`src/rtl/axi_wr_pkg.sv`:
```
// Shared types and constants for the AXI4 write-burst master.
// Optional macro AXI_WR_4K_BOUNDARY_CHECK_EN adds the ERR state and the 4 KB page check.
package axi_wr_pkg;

   typedef enum logic [2:0] {
      ST_IDLE = 3'd0,
      ST_AW   = 3'd1,
      ST_W    = 3'd2,
      ST_B    = 3'd3
`ifdef AXI_WR_4K_BOUNDARY_CHECK_EN
      ,
      ST_ERR  = 3'd4
`endif
   } axi_wr_state_t;

   localparam logic [1:0] AXI_BURST_INCR  = 2'b01;
   localparam logic [1:0] AXI_RESP_OKAY   = 2'b00;
   localparam logic [1:0] AXI_RESP_SLVERR = 2'b10;
   localparam int         AXI_PAGE_BYTES  = 4096;

   // True when a burst of len+1 beats of strb_w bytes starting at page offset offs spills past the page.
   function automatic logic crosses_page(input logic [11:0] offs, input logic [7:0] len,
                                         input int strb_w);
      return (int'(offs) + (int'(len) + 1) * strb_w) > AXI_PAGE_BYTES;
   endfunction

endpackage

```
`src/rtl/axi_wr_burst_master.sv`:
```
// Command + data stream to AXI4 INCR write bursts, one burst outstanding at a time.
// Macro AXI_WR_4K_BOUNDARY_CHECK_EN: reject bursts crossing a 4 KB page with SLVERR, no AXI traffic.
//
// state   | meaning
// --------+------------------------------------------------------------
// ST_IDLE | waiting for a command (blocked the cycle done_valid is high)
// ST_AW   | address phase, awaddr/awlen held from registers
// ST_W    | data beats passed straight through from din_*
// ST_B    | waiting for write response
// ST_ERR  | page-crossing command rejected, report SLVERR (macro only)
module axi_wr_burst_master
   import axi_wr_pkg::*;
#(
   parameter int  DATA_WIDTH = 256,
   parameter int  ADDR_WIDTH = 32,
   localparam int STRB_WIDTH = DATA_WIDTH / 8
) (
   input  logic                  clk_domain_a,
   input  logic                  rst,
   input  logic                  cmd_valid,
   output logic                  cmd_ready,
   input  logic [ADDR_WIDTH-1:0] cmd_addr,
   input  logic [7:0]            cmd_len,
   input  logic                  din_valid,
   output logic                  din_ready,
   input  logic [DATA_WIDTH-1:0] din_data,
   input  logic [STRB_WIDTH-1:0] din_strb,
   output logic                  done_valid,
   output logic [1:0]            done_resp,
   output logic                  axi_awvalid,
   input  logic                  axi_awready,
   output logic [ADDR_WIDTH-1:0] axi_awaddr,
   output logic [7:0]            axi_awlen,
   output logic [2:0]            axi_awsize,
   output logic [1:0]            axi_awburst,
   output logic                  axi_wvalid,
   input  logic                  axi_wready,
   output logic [DATA_WIDTH-1:0] axi_wdata,
   output logic [STRB_WIDTH-1:0] axi_wstrb,
   output logic                  axi_wlast,
   input  logic                  axi_bvalid,
   output logic                  axi_bready,
   input  logic [1:0]            axi_bresp
);

   axi_wr_state_t         state, state_nxt;
   logic [ADDR_WIDTH-1:0] addr_q;
   logic [7:0]            len_q;
   logic [7:0]            beat_cnt;
   logic                  cmd_hs, w_hs, b_hs, err_now;

   assign cmd_hs = cmd_valid && cmd_ready;
   assign w_hs   = axi_wvalid && axi_wready;
   assign b_hs   = axi_bvalid && axi_bready;

`ifdef AXI_WR_4K_BOUNDARY_CHECK_EN
   assign err_now = (state == ST_ERR);
`else
   assign err_now = 1'b0;
`endif

   assign axi_awaddr  = addr_q;
   assign axi_awlen   = len_q;
   assign axi_awsize  = 3'($clog2(STRB_WIDTH));
   assign axi_awburst = AXI_BURST_INCR;
   assign axi_wdata   = din_data;
   assign axi_wstrb   = din_strb;

   always_ff @(posedge clk_domain_a) begin
      if (rst) begin
         state      <= ST_IDLE;
         addr_q     <= '0;
         len_q      <= '0;
         beat_cnt   <= '0;
         done_valid <= 1'b0;
         done_resp  <= AXI_RESP_OKAY;
      end else begin
         state      <= state_nxt;
         done_valid <= b_hs || err_now;
         if (cmd_hs) begin
            addr_q   <= cmd_addr;
            len_q    <= cmd_len;
            beat_cnt <= '0;
         end else if (w_hs) begin
            beat_cnt <= beat_cnt + 8'd1;
         end
         if (err_now)
            done_resp <= AXI_RESP_SLVERR;
         else if (b_hs)
            done_resp <= axi_bresp;
      end
   end

   always_comb begin
      state_nxt   = state;
      cmd_ready   = 1'b0;
      axi_awvalid = 1'b0;
      axi_wvalid  = 1'b0;
      din_ready   = 1'b0;
      axi_wlast   = 1'b0;
      axi_bready  = 1'b0;
      case (state)
         ST_IDLE: begin
            // Held low through the done_valid cycle so the requester sees completion first.
            cmd_ready = !done_valid && !rst;
            if (cmd_valid && !done_valid) begin
`ifdef AXI_WR_4K_BOUNDARY_CHECK_EN
               if (crosses_page(cmd_addr[11:0], cmd_len, STRB_WIDTH))
                  state_nxt = ST_ERR;
               else
                  state_nxt = ST_AW;
`else
               state_nxt = ST_AW;
`endif
            end
         end
         ST_AW: begin
            axi_awvalid = 1'b1;
            if (axi_awready)
               state_nxt = ST_W;
         end
         ST_W: begin
            axi_wvalid = din_valid;
            din_ready  = axi_wready;
            axi_wlast  = (beat_cnt == len_q);
            if (din_valid && axi_wready && (beat_cnt == len_q))
               state_nxt = ST_B;
         end
         ST_B: begin
            axi_bready = 1'b1;
            if (axi_bvalid)
               state_nxt = ST_IDLE;
         end
`ifdef AXI_WR_4K_BOUNDARY_CHECK_EN
         ST_ERR: state_nxt = ST_IDLE;
`endif
         default: state_nxt = ST_IDLE;
      endcase
   end

endmodule

```
`config.mk`:
```
export PLATFORM = asap7
export DESIGN_NAME = axi_wr_burst_master
export DESIGN_NICKNAME = d
export VERILOG_FILES = /design/src/rtl/axi_wr_pkg.sv /design/src/rtl/axi_wr_burst_master.sv
export SDC_FILE = /design/constraint.sdc
export NUM_CORES = 1
export LEC_CHECK = 0
export BUFFER_PORTS_ARGS = -buffer_cell BUFx3_ASAP7_75t_R
export CORE_AREA = 1.5 1.5 21.8 22
export CORNER = TC
export CTS_CLUSTER_SIZE = 30
export DETAILED_ROUTE_END_ITERATION = 7
export DIE_AREA = 0 0 23.3 23.5
export SETUP_SLACK_MARGIN = 15.0
export SLEW_MARGIN = 20
export SYNTH_ARGS = -nofsm -noshare
export SYNTH_HDL_FRONTEND = slang
export SYNTH_SLANG_ARGS = --single-unit
```
`constraint.sdc`:
```
# times in ps, capacitances in fF
create_clock -name clk_domain_a -period 300 [get_ports clk_domain_a]
set_input_delay 15 -clock clk_domain_a [delete_from_list [all_inputs] [get_ports clk_domain_a]]
set_output_delay 15 -clock clk_domain_a [all_outputs]
set_load 5 [all_outputs]
```
==> results of run 1 <==
-- sequential cells by signal (all words and copies together) (netlist names) --
register / count
axi_awlen: 8
axi_awaddr: 32
done_valid: 1
done_resp: 2
state: 2
beat_cnt: 8
-- layer usage --
metal | part of all wire | vias to the layer above | wire length [um]
M6 | 0.061 | 18 | 107
M4 | 0.17 | 461 | 293
M3 | 0.32 | 230 | 556
M7 | 0.018 | - | 32
M2 | 0.26 | 1642 | 465
M1 | - | 1323 | -
M5 | 0.17 | 186 | 303
-- repair_timing --
action / CTS / global route
hold buffers: 105 / 26
pin swaps: 3 / 2
endpoints found under the hold margin: 45 / 10
endpoints found under the setup margin: 1 / 1
setup buffers: 8 / 0
gates resized for setup: 0 / 0
-- area by class of cell --
class / count / area (um2) / share of cell area
clock buffer: 5 / 0.510 / 0.00879
sequential: 53 / 15.5 / 0.266
clock inverter: 3 / 0.525 / 0.00904
inverter: 47 / 2.06 / 0.0354
tap: 150 / 4.37 / 0.0753
tie: 5 / 0.219 / 0.00377
multi-input combinational: 144 / 15.6 / 0.268
timing repair buffer: 242 / 19.4 / 0.334
-- how the worst max path moves through the flow --
| stage | end | cells past startpoint |
|---|---|---|
| after floorplan | beat_cnt[5]$_SDFFE_PP0P_ | 4 |
| after global placement | beat_cnt[2]$_SDFFE_PP0P_ | 5 |
| after detailed placement | beat_cnt[7]$_SDFFE_PP0P_ | 5 |
| after CTS | axi_wlast | 5 |
| after global routing | axi_wlast | 5 |
| final | axi_wlast | 5 |
-- per-stage QoR --
stage          instance area [um2]  utilization
4_1_cts                       56.2        0.137
5_1_grt                       58.1        0.142
2_1_floorplan                 56.8            -
3_5_place_dp                  46.8        0.114
6_report                      58.1        0.142
3_3_place_gp                  46.8        0.114
-- placed cells by master, fill, tap and decap left out, drive strengths merged --
master / instances
AND2: 7
AND3: 11
AND4: 2
AND5: 1
AO21: 4
AOI21: 1
BUF: 247
CKINVDC: 1
DFFHQN: 53
INV: 49
NAND2: 7
NOR2: 1
OA21: 41
OA211: 4
OAI21: 43
OR2: 3
OR3: 1
OR4: 4
OR5: 4
TIEHI: 3
TIELO: 2
XNOR2: 8
XOR2: 2
-- cell families after synthesis --
logic type      Yosys count
buf+inv                 356
simple gates             41
compound gates           93
flops                    53
xor+xnor                 10
other cells               2
-- power groups by stage --
stage	registers (mW)	clock network, mW	logic (mW)
floorplan	0.273	0	0.313
global placement	0.278	0	0.198
detailed placement	0.278	0	0.199
CTS	0.268	0.130	0.240
global route	0.269	0.137	0.256
finish	0.267	0.122	0.244
-- worst min-delay path: cells and delay by family --
kind                   cells  cell delay, ps
buffers and inverters      3              58
and+or+nand+nor            1              15
==> results.py, run 1 <==
metrics = {
    "power_and_ir_drop": {
        "clkPwrFrac": 0.193,
        "peakVddDrop_mv": 2.73,
        "power.total_mw": 0.633,
        "leakagePower_nw": 52.9,
        "p_per_area_nw_per_um2": 10900,
        "p_comb_frac": 0.386,
        "power.switching_mw": 0.223,
        "sw_frac_of_total": 0.352,
        "internal_power_mw": 0.410,
        "seq_power_share": 0.422,
    },
    "global_routing": {
        "grtUsagem2": 0.0510,
        "grt_max_degree": 36,
        "gr-usage-m4": 0.0322,
        "grt_pass1_wl_um": 2350,
        "overflow": 0,
        "grt_pass1_vias": 3846,
        "grt.busiest_layer": "M3",
        "m3_usage": 0.0529,
        "grt_usage": 0.0370,
    },
    "placement": {
        "port_buffers": 97,
        "hpwl_um": 1350,
        "routabilityCongestion": 0.495,
        "post-place-cells": 502,
        "dp_slack_ps": 42.1,
    },
    "min_path": {
        "min_from": "axi_bvalid",
        "hold_path_end": "done_valid$_SDFF_PP0_",
        "worst_hold_path_type": "input port to flop",
        "min_path_cells": 4,
    },
    "clock_network": {
        "cts.sinks": 53,
        "cts_htree_levels": 2,
        "cts-root-buf": "BUFx4",
        "clock_path_buffers": 2,
        "worstSkewPairLatency_ps": 65,
        "cts_buffers": 5,
        "path_clk_slew_ps": 34,
        "cts_tree": "done",
    },
    "sta": {
        "rsz0062_at_grt": "true",
        "period_needed_ps": 301,
        "slew_violations": 0,
        "max_slew_margin": 0.635,
        "final_hold_viol_count": 0,
        "hold_ws_ps": 4.01,
        "tns_ps": -0.634,
        "setup-violations-final": 1,
        "fin_ws_ps": -0.634,
        "tightest_slew_ps": 117,
        "fin_skew_ps": 5.17,
        "fin_crit_sh": 1.00,
        "fmax_ghz": 3.33,
    },
    "final_layout": {
        "drive_above_1_share": 0.631,
        "n_antenna_cell": 0,
        "fin_nets": 835,
        "area_delta_synth_final_pct": 2.52,
        "fillers": 1641,
        "final_cells": 649,
    },
    "synthesis": {
        "synth_flop_cell": "DFFHQNx1",
        "synth_cell_type_count": 25,
        "synth_common_cells": "299 x BUFx2, 53 x DFFHQNx1, 47 x INVx1, 43 x OAI21x1, 41 x OA21x2",
        "synth_fa_ha_area_frac": 0,
        "synth_area_um2": 56.6,
        "ys_seq_elements": 53,
        "synthArstFlopShare": 0,
        "yosys-top-cells-area": "BUFx2 38%, DFFHQNx1 27%, OAI21x1 8.9%",
        "synth_compound_area_frac": 0.179,
        "synth_comb_area_leader": "buffers and inverters",
        "yosys.area_share.xor_xnor": 0.0283,
        "synth_simple_gate_area_share": 0.0674,
        "yosysMostFrequentCell": "BUFx2",
        "yosysWarningCount": 1,
        "synth_top_area_frac": 0.385,
        "avgSynthCellArea_um2": 0.102,
        "yosysSeqAreaShare": 0.273,
        "yosys.area.top_type": "BUFx2",
        "synthesis.instances": 555,
    },
    "die": {
        "dieArea_um2": 548,
        "die_w_um": 23.3,
        "rows": 75,
        "die_h_um": 23.5,
        "ioPinCount": 679,
        "core_area_um2": 410,
        "start_util": 0.138,
    },
    "worst_setup_path": {
        "timing.rr.end": "axi_awaddr[14]$_SDFFE_PP0P_",
        "cp_num_buf_inv": 1,
        "start_kind": "flop",
        "worstSetupStartpoint": "axi_awlen[1]$_SDFFE_PP0P_",
        "crit_path_end_kind": "output port",
        "required_ps": 285,
        "rrSetupSlack_ps": 28,
        "critPathMaxFanout": 2,
        "reg2reg_from": "state[0]$_SDFFE_PP0P_",
        "slowest_delay_ps": 64,
        "cp.arrival_ps": 286,
        "slowest_stage": "DFFHQNx1",
        "crit_chain": "XNOR2x2 -> AND4x1 -> AND5x1 -> AND3x1 -> BUFx3",
        "cp_top_family": "simple AND/OR/NAND/NOR gates",
        "reg2reg_depth": 6,
        "worst-setup-path-type": "flop to output port",
    },
    "routing": {
        "vias": 3860,
        "detail_route.iter0.violations": 27,
        "drt-vias-per-instance": 5.95,
        "drc": 0,
        "wl_um": 1760,
        "ant_nets": 0,
        "dr.pass1.iters": 4,
        "wl_per_cell_um": 2.71,
    },
    "run_status": {
        "violations": "negative setup slack",
        "status": "finished with violations",
    },
    "job": {
        "maxCapViolations": 0,
    },
}
Power figures use the tool's default switching activity.
==> run 2: changes to the inputs <==
--- a/config.mk
+++ b/config.mk
@@ -11,6 +11,8 @@
 export CTS_CLUSTER_SIZE = 30
 export DETAILED_ROUTE_END_ITERATION = 7
 export DIE_AREA = 0 0 23.3 23.5
+export RECOVER_POWER = 50
+export REMOVE_ABC_BUFFERS = 1
 export SETUP_SLACK_MARGIN = 15.0
 export SLEW_MARGIN = 20
 export SYNTH_ARGS = -nofsm -noshare
==> results.py, run 2 (same netlist as run 1, synthesis figures left out) <==
metrics = {
    "run_status": {
        "status": "finished with violations",
        "violations": "negative hold slack, negative setup slack",
    },
    "placement": {
        "hpwl_um": 9480,
        "routabilityCongestion": 0.928,
        "post-place-cells": 506,
        "port_buffers": 97,
    },
    "sta": {
        "period_needed_ps": 303,
        "tns_ps": -2.60,
        "max_slew_margin": 0.500,
        "slew_violations": 0,
        "fin_ws_ps": -2.60,
        "fin_skew_ps": 4.40,
        "setup-violations-final": 1,
        "final_hold_viol_count": 1,
        "rsz0062_at_grt": "true",
        "hold_ws_ps": -0.302,
        "tightest_slew_ps": 160,
        "fmax_ghz": 3.30,
        "fin_crit_sh": 1.01,
    },
    "die": {
        "die_h_um": 23.5,
        "die_w_um": 23.3,
        "start_util": 0.138,
        "ioPinCount": 679,
        "rows": 75,
        "dieArea_um2": 548,
        "core_area_um2": 410,
    },
    "global_routing": {
        "overflow": 0,
        "grt_pass1_wl_um": 10500,
        "grt.busiest_layer": "M5",
        "grt_max_degree": 33,
        "grt_pass1_vias": 3596,
        "grt_usage": 0.207,
        "gr-usage-m4": 0.368,
        "grtUsagem2": 0.0550,
        "m3_usage": 0.0500,
    },
    "routing": {
        "dr.pass1.iters": 4,
        "drt-vias-per-instance": 6.90,
        "wl_per_cell_um": 15.1,
        "vias": 4471,
        "drc": 0,
        "detail_route.iter0.violations": 61,
        "wl_um": 9780,
        "ant_nets": 0,
    },
    "final_layout": {
        "layout_common_cells": "126 x BUFx2, 114 x BUFx3, 53 x DFFHQNx1",
        "fin_util": 0.142,
        "drive_above_1_share": 0.633,
        "final_cells": 648,
        "final_common_cell": "BUFx2",
        "area_delta_synth_final_pct": 2.68,
        "fillers": 1618,
        "largest_reg_flops": 32,
        "n_antenna_cell": 0,
        "fin_nets": 834,
    },
    "min_path": {
        "worst_hold_path_type": "input port to flop",
    },
    "job": {
        "maxCapViolations": 0,
    },
    "worst_setup_path": {
        "cp.arrival_ps": 288,
        "crit_path_end_kind": "output port",
        "worst-setup-path-type": "flop to output port",
        "critPathMaxFanout": 2,
        "start_kind": "flop",
        "required_ps": 285,
    },
    "clock_network": {
        "cts.sinks": 53,
        "cts_buffers": 5,
        "path_clk_slew_ps": 33,
        "clock_path_buffers": 2,
        "cts_htree_levels": 2,
        "cts-root-buf": "BUFx4",
        "cts_tree": "done",
        "worstSkewPairLatency_ps": 65,
    },
    "power_and_ir_drop": {
        "peakVddDrop_mv": 1.98,
        "p_per_area_nw_per_um2": 10900,
        "leakagePower_nw": 53.0,
        "p_comb_frac": 0.388,
        "power.switching_mw": 0.228,
        "seq_power_share": 0.420,
        "power.total_mw": 0.636,
        "clkPwrFrac": 0.192,
        "internal_power_mw": 0.408,
        "sw_frac_of_total": 0.358,
    },
}
## run 2: cell types whose count changed in the layout (fill, tap and decap cells not counted)
cell,delta
CKINVDCx6p67,-1
INVx5,-1
BUFx2,-5
AND5x1,-1
INVx6,+1
AND5x2,+1
BUFx6f,-1
CKINVDCx5p33,+1
BUFx3,+5
## run 2: metrics by stage
step | cell area [um2] | hold WS (ps) | worst slack [ps]
after floorplan | 33.3 | 16.9 | -248
after global placement | 47.1 | 31.7 | 51.9
after detailed placement | 47.1 | 31.7 | 48.3
after CTS | 56.6 | -32.7 | -3.06
after global routing | 58.2 | 0.403 | -10.9
final | 58.2 | -0.302 | -2.60
## run 2: critical path: stages, from the launching register on
cell	delay (ps)
DFFHQNx1	66
XNOR2x2	34
AND4x1	32
AND5x2	37
AND3x1	28
BUFx3	25
## run 2: cell type report
class / count / area, um2 / share of cell area
tie: 5 / 0.219 / 0.00376
multi-input combinational: 144 / 15.7 / 0.270
clock buffer: 5 / 0.510 / 0.00877
inverter: 47 / 2.06 / 0.0353
timing repair buffer: 241 / 19.3 / 0.332
tap: 150 / 4.37 / 0.0752
clock inverter: 3 / 0.510 / 0.00877
sequential: 53 / 15.5 / 0.266
## run 2: timing repair
action / CTS / global route
hold endpoints to repair: 45 / 13
setup buffers: 8 / 0
pin swaps: 2 / 2
resized for setup: 1 / 0
hold buffers: 105 / 21
endpoints found under the setup margin: 1 / 1
## run 2: path summary, 6_finish.rpt
kind                                     from                           to  slack [ps]  cells after the start
setup / recovery    axi_awlen[4]$_SDFFE_PP0P_                    axi_wlast          -3                      5
hold reg to reg   axi_awaddr[21]$_SDFFE_PP0P_  axi_awaddr[21]$_SDFFE_PP0P_          67                      2
hold / removal                      din_valid     beat_cnt[0]$_SDFFE_PP0P_        -0.3                      4
setup reg to reg        state[1]$_SDFFE_PP0P_   axi_awaddr[4]$_SDFFE_PP0P_          36                      6
## run 2: power by group through the flow
stage                     combinational [mW]  sequential, mW  clock (mW)
after floorplan                        0.142           0.275           0
after CTS                              0.242           0.267       0.122
after global routing                   0.258           0.269       0.130
after detailed placement               0.202           0.278           0
after global placement                 0.201           0.278           0
final                                  0.247           0.267       0.122
## run 2: per-layer routing
layer  vias to the layer above  wire length, um
M1                        1321                -
M2                        1744              510
M3                         539              698
M4                         591             3070
M5                         208             4670
M6                          68              433
M7                           -              398
==> run 3: changes to the inputs <==
--- a/config.mk
+++ b/config.mk
@@ -6,11 +6,11 @@
 export NUM_CORES = 1
 export LEC_CHECK = 0
 export BUFFER_PORTS_ARGS = -buffer_cell BUFx3_ASAP7_75t_R
-export CORE_AREA = 1.5 1.5 21.8 22
+export CORE_AREA = 1.5 1.5 21.5 21.7
 export CORNER = TC
 export CTS_CLUSTER_SIZE = 30
 export DETAILED_ROUTE_END_ITERATION = 7
-export DIE_AREA = 0 0 23.3 23.5
+export DIE_AREA = 0 0 23 23.2
 export RECOVER_POWER = 50
 export REMOVE_ABC_BUFFERS = 1
 export SETUP_SLACK_MARGIN = 15.0
==> constraint.sdc (replaced) <==
# times in ps, capacitances in fF
create_clock -name clk_domain_a -period 350 [get_ports clk_domain_a]
set_input_delay 17.5 -clock clk_domain_a [delete_from_list [all_inputs] [get_ports clk_domain_a]]
set_output_delay 17.5 -clock clk_domain_a [all_outputs]
set_load 5 [all_outputs]
==> results.py, run 3 (same netlist as run 1, synthesis figures left out) <==
metrics = {
    "run_status": {
        "status": "completed",
    },
    "routing": {
        "dr.pass1.iters": 4,
        "detail_route.iter0.violations": 70,
        "wl_per_cell_um": 16.2,
        "wl_um": 9660,
        "vias": 4296,
        "drc": 0,
        "ant_nets": 0,
        "drt-vias-per-instance": 7.20,
    },
    "clock_network": {
        "cts_tree": "done",
        "cts.sinks": 53,
        "cts_htree_levels": 2,
        "worstSkewPairLatency_ps": 62,
        "path_clk_slew_ps": 33,
        "ctsResizeCount": 0,
        "clock_path_buffers": 2,
        "cts_buffers": 5,
        "cts-root-buf": "BUFx4",
    },
    "sta": {
        "setup-violations-final": 0,
        "max_slew_margin": 0.687,
        "period_needed_ps": 320,
        "fin_crit_sh": 0.914,
        "fmax_ghz": 3.13,
        "hold_ws_ps": 2.31,
        "final_hold_viol_count": 0,
        "fin_ws_ps": 30.3,
        "fin_skew_ps": 3.71,
        "rsz0062_at_grt": "false",
        "slew_violations": 0,
        "tightest_slew_ps": 100,
    },
    "power_and_ir_drop": {
        "leakagePower_nw": 49.3,
        "power.total_mw": 0.567,
        "p_per_area_nw_per_um2": 10400,
        "peakVddDrop_mv": 2.39,
    },
    "global_routing": {
        "overflow": 0,
        "m3_usage": 0.0464,
        "grt_pass1_vias": 3565,
        "grt_pass1_wl_um": 10300,
        "grt_usage": 0.209,
        "grt_max_degree": 27,
        "grtUsagem2": 0.0535,
        "grt.busiest_layer": "M5",
        "gr-usage-m4": 0.383,
    },
    "worst_setup_path": {
        "worstSetupStartpoint": "beat_cnt[4]$_SDFFE_PP0P_",
        "slowest_stage": "DFFHQNx1",
        "crit_path_end_kind": "output port",
        "crit_end": "axi_wlast",
        "start_kind": "flop",
        "reg2reg_depth": 5,
        "cp_top_family": "simple AND/OR/NAND/NOR gates",
        "crit_cells": 5,
        "rrSetupSlack_ps": 99,
        "crit_chain": "XNOR2x2 -> AND4x1 -> AND5x1 -> AND3x1 -> BUFx3",
        "cp.arrival_ps": 302,
        "worst-setup-path-type": "flop to output port",
        "slowest_delay_ps": 76,
        "cp_num_buf_inv": 1,
        "critPathMaxFanout": 5,
        "reg2reg_from": "state[0]$_SDFFE_PP0P_",
        "required_ps": 333,
        "timing.rr.end": "beat_cnt[3]$_SDFFE_PP0P_",
    },
    "final_layout": {
        "fin_util": 0.137,
        "layout_common_cells": "103 x BUFx3, 88 x BUFx2, 53 x DFFHQNx1",
        "fillers": 1541,
        "fin_nets": 785,
        "largest_reg_flops": 32,
        "n_antenna_cell": 0,
        "area.sequential_um2": 15.5,
        "area_delta_synth_final_pct": -3.42,
        "drive_above_1_share": 0.590,
        "multi_input_area_um2": 15.6,
        "finalInstanceArea_um2": 54.7,
        "final_common_cell": "BUFx3",
    },
    "die": {
        "core_area_um2": 399,
        "dieArea_um2": 534,
        "start_util": 0.142,
        "die_w_um": 23,
        "rows": 74,
        "die_h_um": 23.2,
        "ioPinCount": 679,
    },
    "placement": {
        "dp_slack_ps": 99.3,
        "placed_area_um2": 46.9,
        "routabilityCongestion": 0.957,
        "hpwl_um": 9410,
        "port_buffers": 97,
    },
    "min_path": {
        "worst_hold_path_type": "input port to flop",
    },
    "job": {
        "maxCapViolations": 0,
    },
}
-- run 3: cell count changes in the layout (fill, tap and decap cells not counted) --
cell / change
CKINVDCx5p33: -1
BUFx2: -38
INVx3: -1
INVx6: -1
BUFx24: +2
AND5x2: -1
BUFx3: -11
BUFx6f: +1
AND5x1: +1
-- run 3: how the worst min path moves through the flow --
| stage | start | cells past startpoint | slack (ps) | to |
|---|---|---|---|---|
| finish | rst | 3 | 2 | axi_awaddr[25]$_SDFFE_PP0P_ |
| global route | rst | 3 | 1 | axi_awaddr[25]$_SDFFE_PP0P_ |
| CTS | axi_wready | 4 | 2 | beat_cnt[0]$_SDFFE_PP0P_ |
| detailed placement | din_data[64] | 0 | 36 | axi_wdata[64] |
| global placement | din_data[64] | 0 | 36 | axi_wdata[64] |
| floorplan | axi_bvalid | 1 | 19 | done_valid$_SDFF_PP0_ |
-- run 3: layout make-up --
class / instances / share of cell area
flip-flops and latches: 53 / 0.283
repair buffers: 192 / 0.286
multi-input cells: 144 / 0.284
tie cells: 5 / 0.00400
inverters: 47 / 0.0376
well taps: 148 / 0.0789
clock buffers: 8 / 0.0267
-- run 3: report_power, final --
| group | internal, mW | total [mW] | switching [mW] | leakage [nW] |
|---|---|---|---|---|
| clock network | 0.0855 | 0.149 | 0.0632 | 2.10 |
| logic | 0.0913 | 0.188 | 0.0972 | 35.3 |
| registers | 0.210 | 0.230 | 0.0194 | 12.0 |
-- run 3: repair_timing --
item / in CTS / in global routing
setup buffers: 0 / 0
hold endpoints to repair: 44 / 0
hold buffers: 87 / 0
-- run 3: worst min-delay path, stage by stage --
cell and delay, ps:
BUFx3 32, OAI21x1 15, OA21x2 16
-- run 3: through the flow --
| step | cells | setup TNS (ps) |
|---|---|---|
| detailed placement | 502 | 0 |
| CTS | 597 | 0 |
| global route | 597 | 0 |
| global placement | 502 | 0 |
| floorplan | 249 | -8054 |
| finish | 597 | 0 |
-- run 3: metal layers --
layer / part of all wire / routed length [um] / vias up
M2: 0.049 / 470 / 1565
M6: 0.037 / 356 / 84
M1: - / - / 1223
M5: 0.48 / 4680 / 210
M4: 0.33 / 3140 / 681
M3: 0.063 / 605 / 533
M7: 0.043 / 412 / -
